===== config.mk =====
export PLATFORM = asap7
export DESIGN_NAME = ebus_io_seq
export DESIGN_NICKNAME = d
export VERILOG_FILES = /design/src/rtl/ebus_io_seq.sv
export SDC_FILE = /design/constraint.sdc
export NUM_CORES = 1
export LEC_CHECK = 0
export ABC_CLOCK_PERIOD_IN_PS = 230
export BUFFER_PORTS_ARGS = -buffer_cell BUFx2_ASAP7_75t_R
export CORE_MARGIN = 2.5
export CORE_UTILIZATION = 49
export CORNER = BC
export DETAILED_ROUTE_END_ITERATION = 10
export GPL_TIMING_DRIVEN = 0
export PLACE_DENSITY = 0.78
export SYNTH_ARGS = -nofsm -noshare
export SYNTH_HDL_FRONTEND = slang
export SYNTH_SLANG_ARGS = --single-unit

===== constraint.sdc =====
# times in ps, capacitances in fF
create_clock -name clk30 -period 230 [get_ports clk30]
set_clock_uncertainty 5 [all_clocks]
set_input_delay 23 -clock clk30 [delete_from_list [all_inputs] [get_ports clk30]]
set_output_delay 23 -clock clk30 [all_outputs]
set_load 10 [all_outputs]

===== src/rtl/ebus_io_seq.sv =====
// EBUS I/O transaction sequencer: takes one CONO/CONI/DATAO/DATAI request from the EBOX,
// arbitrates for the bus, runs select/demand/transfer with timeout and returns status and read data.
module ebus_io_seq #(
    parameter int unsigned SETUP_CYC   = 2,
    parameter int unsigned HOLD_CYC    = 1,
    parameter int unsigned TIMEOUT_CYC = 64
) (
    input  logic        clk30,
    input  logic        CROBAR_n,
    input  logic        ioReq,
    input  logic [1:0]  ioFunc,
    input  logic [6:0]  ioDev,
    input  logic [35:0] ioDataOut,
    output logic        ioBusy,
    output logic        ioDone,
    output logic        ioErr,
    output logic [35:0] ioDataIn,
    output logic        ebusReq,
    input  logic        ebusGrant,
    output logic [6:0]  ebusCS,
    output logic [1:0]  ebusFunc,
    output logic        ebusDemand,
    input  logic        ebusXfer,
    output logic [35:0] ebusDataOut,
    output logic        ebusDataDrive,
    input  logic [35:0] ebusDataIn
);

    localparam int unsigned CNT_W    = 8;
    localparam int unsigned CNT_P1_W = CNT_W + 1;
    localparam int unsigned FUNC_W   = 2;
    localparam int unsigned DEV_W    = 7;
    localparam int unsigned DATA_W   = 36;

    typedef enum logic [2:0] {
        S_IDLE,
        S_ARB,
        S_SETUP,
        S_DEMAND,
        S_RELEASE,
        S_HOLD,
        S_DONE
    } state_t;

    state_t              state_q, state_d;
    logic [CNT_W-1:0]    cnt_q, cnt_d, cnt_inc;
    logic [CNT_P1_W-1:0] cnt_p1;
    logic                setup_end, hold_end, tmo_end;
    logic [FUNC_W-1:0]   func_q, func_d;
    logic [DEV_W-1:0]    dev_q, dev_d;
    logic [DATA_W-1:0]   data_q, data_d;
    logic                err_q, err_d;
    logic [DATA_W-1:0]   rdata_d;
    logic                bus_on, write_on;
    logic                busy_d, done_d, ioerr_d, req_d, demand_d, drive_d;
    logic [DEV_W-1:0]    cs_d;
    logic [FUNC_W-1:0]   efunc_d;
    logic [DATA_W-1:0]   dout_d;

    // cnt_p1 is the number of cycles completed in the current phase, including this one
    assign cnt_p1    = {1'b0, cnt_q} + CNT_P1_W'(1);
    assign cnt_inc   = cnt_p1[CNT_W] ? cnt_q : cnt_p1[CNT_W-1:0];
    assign setup_end = cnt_p1 >= CNT_P1_W'(SETUP_CYC);
    assign hold_end  = cnt_p1 >= CNT_P1_W'(HOLD_CYC);
    assign tmo_end   = cnt_p1 >= CNT_P1_W'(TIMEOUT_CYC);

    // Next-state and next-output logic; outputs are registered from the next state
    always_comb begin
        state_d = state_q;
        cnt_d   = cnt_q;
        func_d  = func_q;
        dev_d   = dev_q;
        data_d  = data_q;
        err_d   = err_q;
        rdata_d = ioDataIn;

        case (state_q)
            S_IDLE: begin
                if (ioReq) begin
                    state_d = S_ARB;
                    func_d  = ioFunc;
                    dev_d   = ioDev;
                    data_d  = ioDataOut;
                    err_d   = 1'b0;
                    rdata_d = '0;
                    cnt_d   = '0;
                end
            end
            S_ARB: begin
                if (ebusGrant) begin
                    state_d = S_SETUP;
                    cnt_d   = '0;
                end
            end
            S_SETUP: begin
                if (setup_end) begin
                    state_d = S_DEMAND;
                    cnt_d   = '0;
                end else begin
                    cnt_d = cnt_inc;
                end
            end
            S_DEMAND: begin
                // An acknowledge on the last allowed cycle still wins over the timeout
                if (ebusXfer) begin
                    if (func_q[0]) begin
                        rdata_d = ebusDataIn;
                    end
                    state_d = S_RELEASE;
                    cnt_d   = '0;
                end else if (tmo_end) begin
                    err_d   = 1'b1;
                    rdata_d = '0;
                    state_d = S_RELEASE;
                    cnt_d   = '0;
                end else begin
                    cnt_d = cnt_inc;
                end
            end
            S_RELEASE: begin
                if (!ebusXfer || tmo_end) begin
                    if (ebusXfer) begin
                        err_d = 1'b1;
                    end
                    state_d = S_HOLD;
                    cnt_d   = '0;
                end else begin
                    cnt_d = cnt_inc;
                end
            end
            S_HOLD: begin
                if (hold_end) begin
                    state_d = S_DONE;
                    cnt_d   = '0;
                end else begin
                    cnt_d = cnt_inc;
                end
            end
            S_DONE: begin
                state_d = S_IDLE;
            end
            default: begin
                state_d = S_IDLE;
            end
        endcase

        bus_on   = (state_d == S_SETUP) || (state_d == S_DEMAND) ||
                   (state_d == S_RELEASE) || (state_d == S_HOLD);
        write_on = bus_on && !func_d[0];
        busy_d   = (state_d != S_IDLE);
        req_d    = bus_on || (state_d == S_ARB);
        demand_d = (state_d == S_DEMAND);
        cs_d     = bus_on ? dev_d : '0;
        efunc_d  = bus_on ? func_d : '0;
        drive_d  = write_on;
        dout_d   = write_on ? data_d : '0;
        done_d   = (state_d == S_DONE);
        ioerr_d  = done_d && err_d;
    end

    // State, latched request and registered outputs
    always_ff @(posedge clk30 or negedge CROBAR_n) begin
        if (!CROBAR_n) begin
            state_q       <= S_IDLE;
            cnt_q         <= '0;
            func_q        <= '0;
            dev_q         <= '0;
            data_q        <= '0;
            err_q         <= 1'b0;
            ioBusy        <= 1'b0;
            ioDone        <= 1'b0;
            ioErr         <= 1'b0;
            ioDataIn      <= '0;
            ebusReq       <= 1'b0;
            ebusCS        <= '0;
            ebusFunc      <= '0;
            ebusDemand    <= 1'b0;
            ebusDataOut   <= '0;
            ebusDataDrive <= 1'b0;
        end else begin
            state_q       <= state_d;
            cnt_q         <= cnt_d;
            func_q        <= func_d;
            dev_q         <= dev_d;
            data_q        <= data_d;
            err_q         <= err_d;
            ioBusy        <= busy_d;
            ioDone        <= done_d;
            ioErr         <= ioerr_d;
            ioDataIn      <= rdata_d;
            ebusReq       <= req_d;
            ebusCS        <= cs_d;
            ebusFunc      <= efunc_d;
            ebusDemand    <= demand_d;
            ebusDataOut   <= dout_d;
            ebusDataDrive <= drive_d;
        end
    end

endmodule


# Word-level counts from Yosys, hierarchy flattened
# Index checks and enable logic that the tools add are counted.
dict set report word_totals {
  out_inout_bits 87
  in_bits 86
  regBits 144
}
dict set report op_classes {
  eq_ne 15
  muxes 37
  order_cmp 3
  addsub 1
  n_reduce_logical 15
}
# op n
set ops {}
lappend ops {{2-to-1 mux 36 bit} 7}
lappend ops {{case mux 36 bit (2 select lines)} 1}
lappend ops {{2-to-1 mux 8 bit} 8}
lappend ops {{case mux 8 bit (6 select lines)} 1}
lappend ops {{2-to-1 mux 3 bit} 7}
lappend ops {{2-to-1 mux 7 bit} 3}
lappend ops {{case mux 3 bit (6 select lines)} 1}
lappend ops {{equality test 3 bit, second input constant} 5}
lappend ops {{equality test 3 x 2 -> 1 bit, second input constant} 4}
lappend ops {{adder 8 x 1 -> 9 bit, second input constant} 1}
lappend ops {{>= comparator 9 x 1 -> 1 bit, second input constant} 1}
lappend ops {{>= comparator 9 x 2 -> 1 bit, second input constant} 1}
lappend ops {{>= comparator 9 x 7 -> 1 bit, second input constant} 1}
lappend ops {{equality test 3 x 1 -> 1 bit, second input constant} 2}
lappend ops {{2-to-1 mux 2 bit} 3}
lappend ops {{!= test 3 bit, second input constant} 2}
lappend ops {{nonzero test 6 bit} 1}
lappend ops {{logical OR 1 bit} 5}
lappend ops {{2-to-1 mux 1 bit} 5}
lappend ops {{!= test 2 bit, second input constant} 2}
lappend ops {{AND reduction 4 bit} 1}
lappend ops {{zero test 3 bit} 1}
lappend ops {{case mux 1 bit (3 select lines)} 1}
lappend ops {{AND reduction 3 bit} 1}
lappend ops {{other kinds (4)} 6}

# Depth between registers and ports, before layout
# Gate-level depths: netlist of run 1.
dict set report logic_depth {
  word_depth 11
  depth_mapped 10
}

# Worst setup path before layout of run 1
# OpenSTA, ideal clock, no wires.
dict set report synth_path {
  path_type {flip-flop to flip-flop}
  start {register cnt_q[0]}
  end {register ebusDataOut[16]}
  period_less_slack_ps 251.5
  path_stages_with_launch 10
  n_path_buf 3
  t_arrival_ps 231.7
  t_required_ps 210.2
  path_slack_ps -21.5
  path_cell_list {DFFASRHQNx1 OR5x1 OA22x2 AND3x2 OR3x1 BUFx6f OAI21x1 BUFx6f BUFx12f AND3x2}
}
dict set report synth_between {
  elab_chain_cells 11
}
# item line
set synth_rtl {}
lappend synth_rtl {{start, declared} 46} ;# logic [CNT_W-1:0] cnt_q, cnt_d, cnt_inc;
lappend synth_rtl {{start signal, assigned} 182} ;# cnt_q <= cnt_d;
lappend synth_rtl {{adder 8 x 1 -> 9 bit *} 61} ;# assign cnt_p1 = {1'b0, cnt_q} + CNT_P1_W'(1);
lappend synth_rtl {{>= comparator 9 x 7 -> 1 bit} 65} ;# assign tmo_end = cnt_p1 >= CNT_P1_W'(TIMEOUT_CYC);
lappend synth_rtl {{2-to-1 mux 3 bit / logical OR 1 bit (equally long branches)} {111, 121}}
lappend synth_rtl {{2-to-1 mux 3 bit (on tied branches)} {105, 121}}
lappend synth_rtl {{case mux 3 bit (6 select lines) *} 77} ;# case (state_q)
lappend synth_rtl {{equality test 3 x 2 -> 1 bit *} --}
lappend synth_rtl {{named net demand_d} 55} ;# logic busy_d, done_d, ioerr_d, req_d, demand_d, drive_d;
lappend synth_rtl {{logical OR 1 bit * (2 in a row)} 147} ;# bus_on = (state_d == S_SETUP) || (state_d == S_DEMAND) ||
lappend synth_rtl {{logical OR 1 bit *} 148} ;# (state_d == S_RELEASE) || (state_d == S_HOLD);
lappend synth_rtl {{logical AND 1 bit *} 149} ;# write_on = bus_on && !func_d[0];
lappend synth_rtl {{2-to-1 mux 36 bit *} 156} ;# dout_d = write_on ? data_d : '0;
lappend synth_rtl {{named net dout_d[16]} 58} ;# logic [DATA_W-1:0] dout_d;
lappend synth_rtl {{end signal, assigned} 195} ;# ebusDataOut <= dout_d;
lappend synth_rtl {{end, declared} 24} ;# output logic [35:0] ebusDataOut,
# Mark *: on every way through the listed nets, which the timed path passes. The rest lies on a longest branch.
# A chain may end at the register's enable or synchronous reset.

# Worst setup path after layout of run 1
dict set report layout_path {
  start {register cnt_q[0]}
  end {register ebusDataOut[30]}
}
# Same word-level chain as after synthesis.

==> results.ini, run 1 <==
[synthesis]
ys_seq_area_frac = 0.621
synth-seq-cells = 142
synth_warnings = 1
synth_area_um2 = 86.7
avgSynthCellArea_um2 = 0.159
synthCells = 547
synth_cell_types = 28

[sta]
layout_min_cycle_time_ps = 248
max_freq_mhz = 4030
maxSlewViolCount = 0
fin_tns_setup_ps = -916
fin_ws_ps = -17.8
relSlewSlack = 0.604
min_period_over_period = 1.08
grt_setup_unrepaired = yes
hold_violations = 0
tightest_slew_ps = 127
setup_viol = 76

[worst_setup_path]
path_cells = OR5x1 -> OA22x2 -> AND3x2 -> OR3x1 -> OAI21x1 -> BUFx6f -> BUFx6f -> AND3x2
cpPeakStageDelay_ps = 50
crit_type = flip-flop to flip-flop
cp.required_ps = 271
worstSetupStartpointType = flip-flop
path_max_fanout = 7
arrival_ps = 288
critical-path-top-delay-family = simple AND/OR/NAND/NOR gates
rr_startpoint = cnt_q[0]
r2r_end = ebusDataOut[30]
critPathBufInv = 2
crit_slowest_cell = DFFASRHQNx1
rrSetupSlack_ps = -18
end_kind = flip-flop
reg2reg_depth = 8

[placement]
port_buffers = 171
place.gp.congestion = 0.554
dp_cells = 957
dp_hpwl_mm = 1.55
place_area_um2 = 109

[pwr]
pwr-share-comb = 0.543
clkPwrFrac = 0.179
power_density_nw_per_um2 = 40200
vdd_drop_max_uv = 11100
netSwitchingPower_mw = 2.18
finalPower_mw = 5.31
total_leakage_power_nw = 67.2
p_seq_frac = 0.279
p_int_mw = 3.13
sw_frac_of_total = 0.411

[worst_hold_path]
holdPathStages = 5
hold_class = input port to flip-flop
holdPathEnd = func_q[0]
hold_start = ioFunc[0]

[run_status]
violations = setup timing
status = finished with violations

[clock_tree]
htree_levels = 4
cts_tree = built
clock-root-buffer = BUFx4
cts_buffers = 17
cts.clk_slew.worst_paths_ps = 12
clk_path_buf_depth = 2
insertion_delay_ps = 61
cts.sinks = 142

[route]
firstDrtPassIters = 4
drt_iter0_drc = 142
wl_per_cell_um = 1.92
antenna_left = 0
via_per_inst = 5.91
finalWirelength_mm = 2.34
num_vias = 7208
drc_errors = 0

[final_layout]
final_cell_mix = 400 x BUFx2, 142 x DFFASRHQNx1, 142 x TIEHIx1, 98 x INVx1, 58 x AND3x1
fin_area_um2 = 132
final_cells = 1219
ff_latch_area_um2 = 53.8
multi_input_area_um2 = 25.5
diodes = 0
fill_cells = 766
drive_above_1_share = 0.502
nets = 1198
final_common_cell = BUFx2
area_growth_pct = 52.3

[grt]
grt_pass1_wl_mm = 3.57
grtUsageTotal = 0.0835
grt_max_degree = 60
grt_overflow = 0
grt_pass1_vias = 6910

[floorplan]
die_x_um = 18.3
io_pins = 173
core_um2 = 171
start_util = 0.506
dieArea_um2 = 335
rows = 48
die_h_um = 18.3

[job]
drv_cap = 0

-- what timing repair did --
item / in CTS / in global routing
setup buffers: 15 / 6
gates cloned: 2 / 0
gates resized for setup: 14 / 10
pin swaps: 6 / 13
setup endpoints to repair: 128 / 107
hold buffers: 201 / 10
endpoints found under the hold margin: 164 / 10
-- how the worst max path moves through the flow --
stage / end / cells past startpoint / startpoint
after global placement: ebusDataOut[33] / 9 / cnt_q[0]
after global routing: ioDataIn[29] / 9 / cnt_q[3]
final: ebusDataOut[30] / 8 / cnt_q[0]
after detailed placement: ebusDataOut[19] / 9 / cnt_q[0]
after floorplan: ebusDataOut[16] / 9 / cnt_q[1]
after CTS: ebusDataOut[25] / 8 / cnt_q[1]
-- Yosys cell counts (all sizes together) --
cell type | instances | area, um2
OR5 | 1 | 0.117
AND3 | 79 | 7.22
DFFASRHQN | 142 | 53.8
TIEHI | 1 | 0.0437
AOI22 | 1 | 0.146
OR4 | 2 | 0.204
OA21 | 47 | 4.80
INV | 100 | 4.37
BUF | 33 | 2.97
AO32 | 3 | 0.350
AO221 | 2 | 0.292
NAND2 | 48 | 4.20
OAI22 | 1 | 0.146
OR3 | 5 | 0.437
OA211 | 2 | 0.233
AOI221 | 1 | 0.204
AND4 | 2 | 0.204
OA22 | 1 | 0.146
AND2 | 17 | 1.49
OR2 | 4 | 0.350
AOI21 | 1 | 0.117
AO21 | 45 | 3.94
OAI21 | 5 | 0.583
NOR2 | 4 | 0.350
-- metrics by stage --
| step | setup slack (ps) | utilization | hold WS [ps] |
|---|---|---|---|
| 2_1_floorplan | -18.0 | - | 1.10 |
| 3_3_place_gp | -33.5 | 0.633 | 35.1 |
| 3_5_place_dp | -32.9 | 0.636 | 32.5 |
| 4_1_cts | -14.9 | 0.762 | -11.2 |
| 5_1_grt | -20.5 | 0.770 | 0.174 |
| 6_report | -17.8 | 0.770 | 2.22 |
-- routing by layer --
metal / GRT usage / wire length, um / vias to the layer above
M4: 0.0327 / 223 / 161
M5: 0.0435 / 191 / 2
M1: - / - / 2725
M6: 0 / 0 / 2
M7: 0 / 0 / -
M2: 0.153 / 729 / 3808
M3: 0.179 / 1190 / 510
-- worst register-to-register path, stage by stage, from the launching register on --
cell	delay, ps
DFFASRHQNx1	50
OR5x1	43
OA22x2	24
AND3x2	14
OR3x1	23
OAI21x1	15
BUFx6f	21
BUFx6f	19
AND3x2	20
-- power groups by stage --
stage	clock (mW)	combinational, mW	sequential [mW]
after floorplan	0	2.06	1.49
after global placement	0	2.51	1.51
after detailed placement	0	2.52	1.51
after CTS	0.955	2.82	1.48
after global routing	0.987	2.98	1.50
final	0.949	2.88	1.48
-- cell type report --
cell class                 instances  area share
clock buffer                      27      0.0379
sequential                       142       0.408
multi-input combinational        271       0.193
clock inverter                     3     0.00177
tap                               96      0.0212
timing repair buffer             407       0.233
tie                              142      0.0470
buffer                            31      0.0251
inverter                         100      0.0333
-- state kept, by name (all words and copies together) (netlist names) --
register,flops
ioDataIn,36
state_q,3
ioErr,1
ioDone,1
data_q,36
cnt_q,6
ebusFunc,2
dev_q,7
ebusCS,7
ebusDemand,1
ebusReq,1
ebusDataDrive,1
ebusDataOut,36
ioBusy,1
err_q,1
func_q,2
-- logic make-up after synthesis --
family                 count (synthesis)  share of synthesized area
and+or+nand+nor                      162                      0.168
DFF                                  142                      0.621
buffers and inverters                133                     0.0847
AOI/OAI and AO/OA                    109                      0.126
other                                  1                   0.000504
No activity file was read; power rests on OpenSTA's default activity.
==> run 2, diff against run 1 <==
- CELL_PAD_IN_SITES_DETAIL_PLACEMENT: default -> 0
- CELL_PAD_IN_SITES_GLOBAL_PLACEMENT: default -> 1
- CORE_UTILIZATION: 49 -> 39
- PLACE_DENSITY: 0.78 -> default
- PLACE_DENSITY_LB_ADDON: default -> 0.1
==> run 2 against run 1 <==
Net effect: the run still ends with setup timing unresolved; register-to-register slack improved by 8 ps; critical path depth increased by 1; fmax increased by 3.3%; final cell count increased by 2.2%; routed wire length increased by 0.90%; non-clock buffer count increased by 14.
==> results.ini, run 2 (synthesis gave the netlist of run 1 again) <==
[clock_tree]
htree_levels = 4  ; unchanged
cts.sinks = 142  ; unchanged
cts_buffers = 17  ; unchanged
cts_tree = built  ; unchanged
cts.clk_slew.worst_paths_ps = 12  ; about the same
clock-root-buffer = BUFx4  ; unchanged
clk_path_buf_depth = 2  ; unchanged
insertion_delay_ps = 61  ; about the same

[worst_setup_path]
crit_start = cnt_q[3]  ; was cnt_q[0]
cp.required_ps = 271  ; about the same
end_kind = flip-flop  ; unchanged
critical-path-top-delay-family = simple AND/OR/NAND/NOR gates  ; unchanged
rr_startpoint = cnt_q[3]  ; was cnt_q[0]
crit_type = flip-flop to flip-flop  ; unchanged
worstSetupStartpointType = flip-flop  ; unchanged
critPathBufInv = 3  ; was 2
path_cells = BUFx3 -> OR4x1 -> OR3x2 -> OAI21x1 -> AO32x1 -> BUFx6f -> BUFx12f -> AND3x1 -> AO21x1  ; was OR5x1 -> OA22x2 -> AND3x2 -> OR3x1 -> OAI21x1 -> BUFx6f -> BUFx6f -> AND3x2
rrSetupSlack_ps = -10  ; was -18 ps
path_max_fanout = 10  ; was 7
cpPeakStageDelay_ps = 43  ; was 50 ps
crit_slowest_cell = DFFASRHQNx1  ; unchanged
arrival_ps = 281  ; was 288 ps

[sta]
relSlewSlack = 0.496  ; was 0.604
tightest_slew_ps = 161  ; was 127 ps
hold_violations = 0  ; unchanged
grt_setup_unrepaired = yes  ; unchanged
holdWs_ps = 2.52  ; was 2.22 ps
max_freq_mhz = 4170  ; was 4030 MHz
min_period_over_period = 1.04  ; was 1.08
setup_viol = 69  ; was 76
fin_ws_ps = -10.0  ; was -17.8 ps
fin_tns_setup_ps = -447  ; was -916 ps
layout_min_cycle_time_ps = 240  ; was 248 ps
maxSlewViolCount = 0  ; unchanged

[route]
drc_errors = 0  ; unchanged
via_per_inst = 5.71  ; was 5.91
drt_iter0_drc = 148  ; was 142
wl_per_cell_um = 1.89  ; was 1.92 um
num_vias = 7115  ; was 7208
firstDrtPassIters = 4  ; unchanged
antenna_left = 0  ; unchanged
finalWirelength_mm = 2.36  ; was 2.34 mm

[pwr]
p_int_mw = 3.17  ; was 3.13 mW
vdd_drop_max_uv = 11600  ; was 11100 uV
sw_frac_of_total = 0.413  ; was 0.411
power_density_nw_per_um2 = 40300  ; was 40200 nW/um2
pwr-share-comb = 0.553  ; was 0.543
p_seq_frac = 0.273  ; was 0.279
finalPower_mw = 5.41  ; was 5.31 mW
total_leakage_power_nw = 68.9  ; was 67.2 nW
netSwitchingPower_mw = 2.24  ; was 2.18 mW
clkPwrFrac = 0.174  ; was 0.179

[final_layout]
final_cell_mix = 406 x BUFx2, 142 x DFFASRHQNx1, 142 x TIEHIx1, 98 x INVx1, 58 x AND3x1  ; was 400 x BUFx2, 142 x DFFASRHQNx1, 142 x TIEHIx1, 98 x INVx1, 58 x AND3x1
final_cells = 1246  ; was 1219
drive_above_1_share = 0.509  ; was 0.502
final_common_cell = BUFx2  ; unchanged
area_growth_pct = 54.6  ; was 52.3%
diodes = 0  ; unchanged
postLayoutCoreUtil = 0.619  ; was 0.770
nets = 1212  ; was 1198
reg_top3 = data_q: 36 flops, ebusDataOut: 36 flops, ioDataIn: 36 flops  ; unchanged

[floorplan]
die_x_um = 19.9  ; was 18.3 um
start_util = 0.401  ; was 0.506
die_h_um = 19.9  ; was 18.3 um
io_pins = 173  ; unchanged
core_um2 = 217  ; was 171 um2
rows = 54  ; was 48
dieArea_um2 = 397  ; was 335 um2

[grt]
grt_pass1_vias = 7085  ; was 6910
grtUsageTotal = 0.0717  ; was 0.0835
grt_use_m2 = 0.146  ; was 0.153
top_usage_layer = M3  ; unchanged
grt_overflow = 0  ; unchanged
grt_max_degree = 58  ; was 60
grt_pass1_wl_mm = 3.62  ; was 3.57 mm
use_m4 = 0.0293  ; was 0.0327
gr-usage-m3 = 0.148  ; was 0.179

[job]
drv_cap = 0  ; unchanged

[run_status]
status = finished with violations  ; unchanged
violations = setup timing  ; unchanged

[placement]
place.gp.congestion = 0.510  ; was 0.554
port_buffers = 171  ; unchanged
dp_hpwl_mm = 1.64  ; was 1.55 mm
dp_cells = 969  ; was 957

[worst_hold_path]
hold_start = ebusDataIn[34]  ; was ioFunc[0]
hold_class = input port to flip-flop  ; unchanged

run 2: cell types whose count changed in the layout (fill, tap and decap cells not counted), sizes merged:
cell | previous run | this run
BUF | 465 | 476
INV | 103 | 107
run 2: per-layer routing:
layer	wire, um	share of wire	vias to the layer above
M1	-	-	2754
M2	836	0.35	3842
M3	1160	0.49	388
M4	208	0.088	131
M5	151	0.064	0
M6	0	0	0
M7	0	0	-
run 2: power groups by stage:
stage	combinational [mW]	clock [mW]	sequential [mW]
floorplan	2.06	0	1.49
global placement	2.52	0	1.51
detailed placement	2.54	0	1.51
CTS	2.95	0.951	1.48
global route	3.10	0.982	1.49
finish	2.99	0.941	1.48
run 2: through the flow:
step / setup slack (ps) / instance area (um2)
CTS: -8.31 / 132
finish: -10.0 / 134
global placement: -32.3 / 109
global route: -14.3 / 134
floorplan: -18.0 / 93.2
detailed placement: -34.4 / 109
run 2: path summary, 6_finish.rpt:
kind | to | depth (start not counted)
max in group asynchronous | data_q[1] | 5
setup reg to reg | ioDataIn[22] | 9
hold reg to reg | ioDataIn[2] | 2
min in group asynchronous | ioDataIn[25] | 5
setup / recovery | ioDataIn[22] | 9
hold / removal | ioDataIn[34] | 5
run 2: worst min-delay path, delay by kind of cell:
kind	cells	cell delay (ps)
buf+inv	3	34
simple gates	1	11
compound gates	1	12
run 2: repair_timing:
item                       CTS  global route
hold buffers               206            16
setup endpoints to repair  128            86
setup buffers               19             3
pin swaps                   11             8
gates cloned                 3             1
hold endpoints to repair   170            13
gates resized for setup     25            12
run 2: layout make-up:
type	count	area [um2]
tie	142	6.21
buffer	31	3.82
tap	108	3.15
inverter	100	4.40
clock inverter	7	0.612
sequential	142	53.8
multi-input combinational	271	25.7
clock buffer	24	4.56
timing repair buffer	421	31.8
fill	1206	82.4
==> run 3, diff against run 2 <==
- BUFFER_PORTS_ARGS: -buffer_cell BUFx2_ASAP7_75t_R -> default
- CORE_UTILIZATION: 39 -> 45
- DONT_BUFFER_PORTS: default -> 1
==> run 3 against run 2 <==
Net effect: global-route usage rose by 0.056 points; critical endpoint is now ioDataIn[21]; the flow finishes with violations (hold timing, setup timing); highest routed layer unchanged; sequential power barely moved; design area fell by 5.4%; power fell by 3.3%; fmax fell by 4.8%.
==> results.ini, run 3 (synthesis gave the netlist of run 1 again) <==
[run_status]
status = finished with violations  ; unchanged
violations = hold timing, setup timing  ; was setup timing

[route]
firstDrtPassIters = 4  ; unchanged
wl_per_cell_um = 2.05  ; was 1.89 um
antenna_left = 0  ; unchanged
num_vias = 6903  ; was 7115
via_per_inst = 6.04  ; was 5.71
drt_iter0_drc = 100  ; was 148
finalWirelength_mm = 2.34  ; was 2.36 mm
drc_errors = 0  ; unchanged

[pwr]
p_seq_frac = 0.283  ; was 0.273
vdd_drop_max_uv = 11900  ; was 11600 uV
finalPower_mw = 5.23  ; was 5.41 mW
clkPwrFrac = 0.176  ; was 0.174
power_density_nw_per_um2 = 41200  ; was 40300 nW/um2
pwr-share-comb = 0.542  ; was 0.553
total_leakage_power_nw = 63.8  ; was 68.9 nW
p_int_mw = 3.04  ; was 3.17 mW
sw_frac_of_total = 0.419  ; was 0.413
netSwitchingPower_mw = 2.19  ; was 2.24 mW

[worst_setup_path]
rr_startpoint = cnt_q[0]  ; was cnt_q[3]
reg2reg_depth = 9  ; unchanged
path_max_fanout = 10  ; unchanged
rrSetupSlack_ps = -22  ; was -10 ps
r2r_end = ioDataIn[21]  ; was ioDataIn[22]
worstSetupStartpointType = flip-flop  ; unchanged
cp.required_ps = 271  ; about the same
end_kind = flip-flop  ; unchanged
arrival_ps = 293  ; was 281 ps
crit_type = flip-flop to flip-flop  ; unchanged

[final_layout]
final_cell_mix = 312 x BUFx2, 142 x DFFASRHQNx1, 142 x TIEHIx1, 98 x INVx1, 58 x AND3x1  ; was 406 x BUFx2, 142 x DFFASRHQNx1, 142 x TIEHIx1, 98 x INVx1, 58 x AND3x1
area_growth_pct = 46.3  ; was 54.6%
final_common_cell = BUFx2  ; unchanged
diodes = 0  ; unchanged
reg_top3 = data_q: 36 flops, ebusDataOut: 36 flops, ioDataIn: 36 flops  ; unchanged
postLayoutCoreUtil = 0.680  ; was 0.619
fin_area_um2 = 127  ; was 134 um2
drive_above_1_share = 0.464  ; was 0.509
fill_cells = 979  ; was 1206
nets = 1116  ; was 1212
final_cells = 1142  ; was 1246

[sta]
fin_tns_setup_ps = -1301  ; was -447 ps
fin_ws_ps = -22.2  ; was -10.0 ps
relSlewSlack = 0.105  ; was 0.496
tightest_slew_ps = 286  ; was 161 ps
setup_viol = 83  ; was 69
holdWs_ps = -1.64  ; was 2.52 ps
layout_min_cycle_time_ps = 252  ; was 240 ps
grt_setup_unrepaired = yes  ; unchanged
max_freq_mhz = 3960  ; was 4170 MHz
maxSlewViolCount = 0  ; unchanged
min_period_over_period = 1.10  ; was 1.04
hold_violations = 1  ; was 0

[worst_hold_path]
hold_class = input port to asynchronous set/reset pin  ; was input port to flip-flop

[placement]
pre_cts_slack_ps = -33.4  ; was -34.4 ps
dp_cells = 788  ; was 969
dp_hpwl_mm = 1.50  ; was 1.64 mm
port_buffers = 0  ; was 171
place.gp.congestion = 0.541  ; was 0.510
place_area_um2 = 96.1  ; was 109 um2

[grt]
gr-usage-m3 = 0.142  ; was 0.148
grt_use_m2 = 0.143  ; was 0.146
use_m4 = 0.0387  ; was 0.0293
top_usage_layer = M2  ; was M3
grt_overflow = 0  ; unchanged
grt_pass1_vias = 5937  ; was 7085
grtUsageTotal = 0.0722  ; was 0.0717
grt_max_degree = 93  ; was 58
grt_pass1_wl_mm = 3.27  ; was 3.62 mm

[floorplan]
start_util = 0.465  ; was 0.401
core_um2 = 187  ; was 217 um2
dieArea_um2 = 357  ; was 397 um2
die_x_um = 18.9  ; was 19.9 um
rows = 50  ; was 54
io_pins = 173  ; unchanged
die_h_um = 18.9  ; was 19.9 um

[job]
drv_cap = 0  ; unchanged

[clock_tree]
cts.sinks = 142  ; unchanged
clk_path_buf_depth = 2  ; unchanged
clock-root-buffer = BUFx4  ; unchanged
cts_tree = built  ; unchanged
cts_buffers = 17  ; unchanged
insertion_delay_ps = 62  ; was 61 ps
htree_levels = 4  ; unchanged
cts.clk_slew.worst_paths_ps = 13  ; was 12 ps

-- run 3: cell count changes in the layout (fill, tap and decap cells not counted), moves of 2 or more --
cell     previous run  this run
BUFx2             406       312
AND2x2             17         7
AND2x4              0        10
BUFx4f              5         2
AND3x2             19        21
AND3x4              2         0
BUFx16f             2         0
BUFx8               2         4
INVx3               3         5
-- run 3: what timing repair did --
item | in CTS | in global routing
setup endpoints to repair | 128 | 111
hold endpoints to repair | 277 | 91
gates cloned | 3 | 0
setup buffers | 20 | 5
hold buffers | 169 | 129
pin swaps | 19 | 13
-- run 3: final cells by class --
cell class	count	area (um2)	share of cell area
flip-flops and latches	142	53.8	0.424
multi-input cells	271	26.1	0.206
repair buffers	325	24.5	0.193
tie cells	142	6.21	0.0489
clock buffers	23	4.43	0.0349
inverters	100	4.40	0.0347
plain buffers	31	3.79	0.0299
well taps	100	2.92	0.0230
clock inverters	8	0.656	0.00517
-- run 3: power by group through the flow --
stage               sequential, mW  combinational [mW]  clock, mW
floorplan                     1.49                2.06          0
global placement              1.51                2.24          0
detailed placement            1.51                2.25          0
CTS                           1.48                2.73      0.929
global route                  1.49                2.93      0.957
finish                        1.48                2.83      0.919
-- run 3: how the worst max path moves through the flow --
stage | start | to | slack, ps | cells after the start
global placement | cnt_q[0] | ebusCS[1] | -34 | 9
floorplan | cnt_q[1] | ebusDataOut[16] | -18 | 9
finish | cnt_q[0] | ioDataIn[21] | -22 | 9
CTS | cnt_q[1] | ioDataIn[24] | -17 | 9
detailed placement | cnt_q[0] | ebusCS[1] | -33 | 9
global route | cnt_q[0] | ioDataIn[16] | -26 | 9
-- run 3: critical path, stage by stage (launching register included) --
cell         delay [ps]
DFFASRHQNx1          48
BUFx3                18
OR4x1                26
OR3x2                30
OAI21x1              13
AO32x1               26
BUFx6f               18
BUFx6f               16
AND3x1               19
AO21x1               13
-- run 3: per-layer routing --
layer | share of wire | vias up | routed length, um
M4 | 0.10 | 141 | 235
M7 | 0 | - | 0
M1 | - | 2562 | -
M2 | 0.34 | 3713 | 789
M5 | 0.060 | 0 | 140
M6 | 0 | 0 | 0
M3 | 0.50 | 487 | 1170
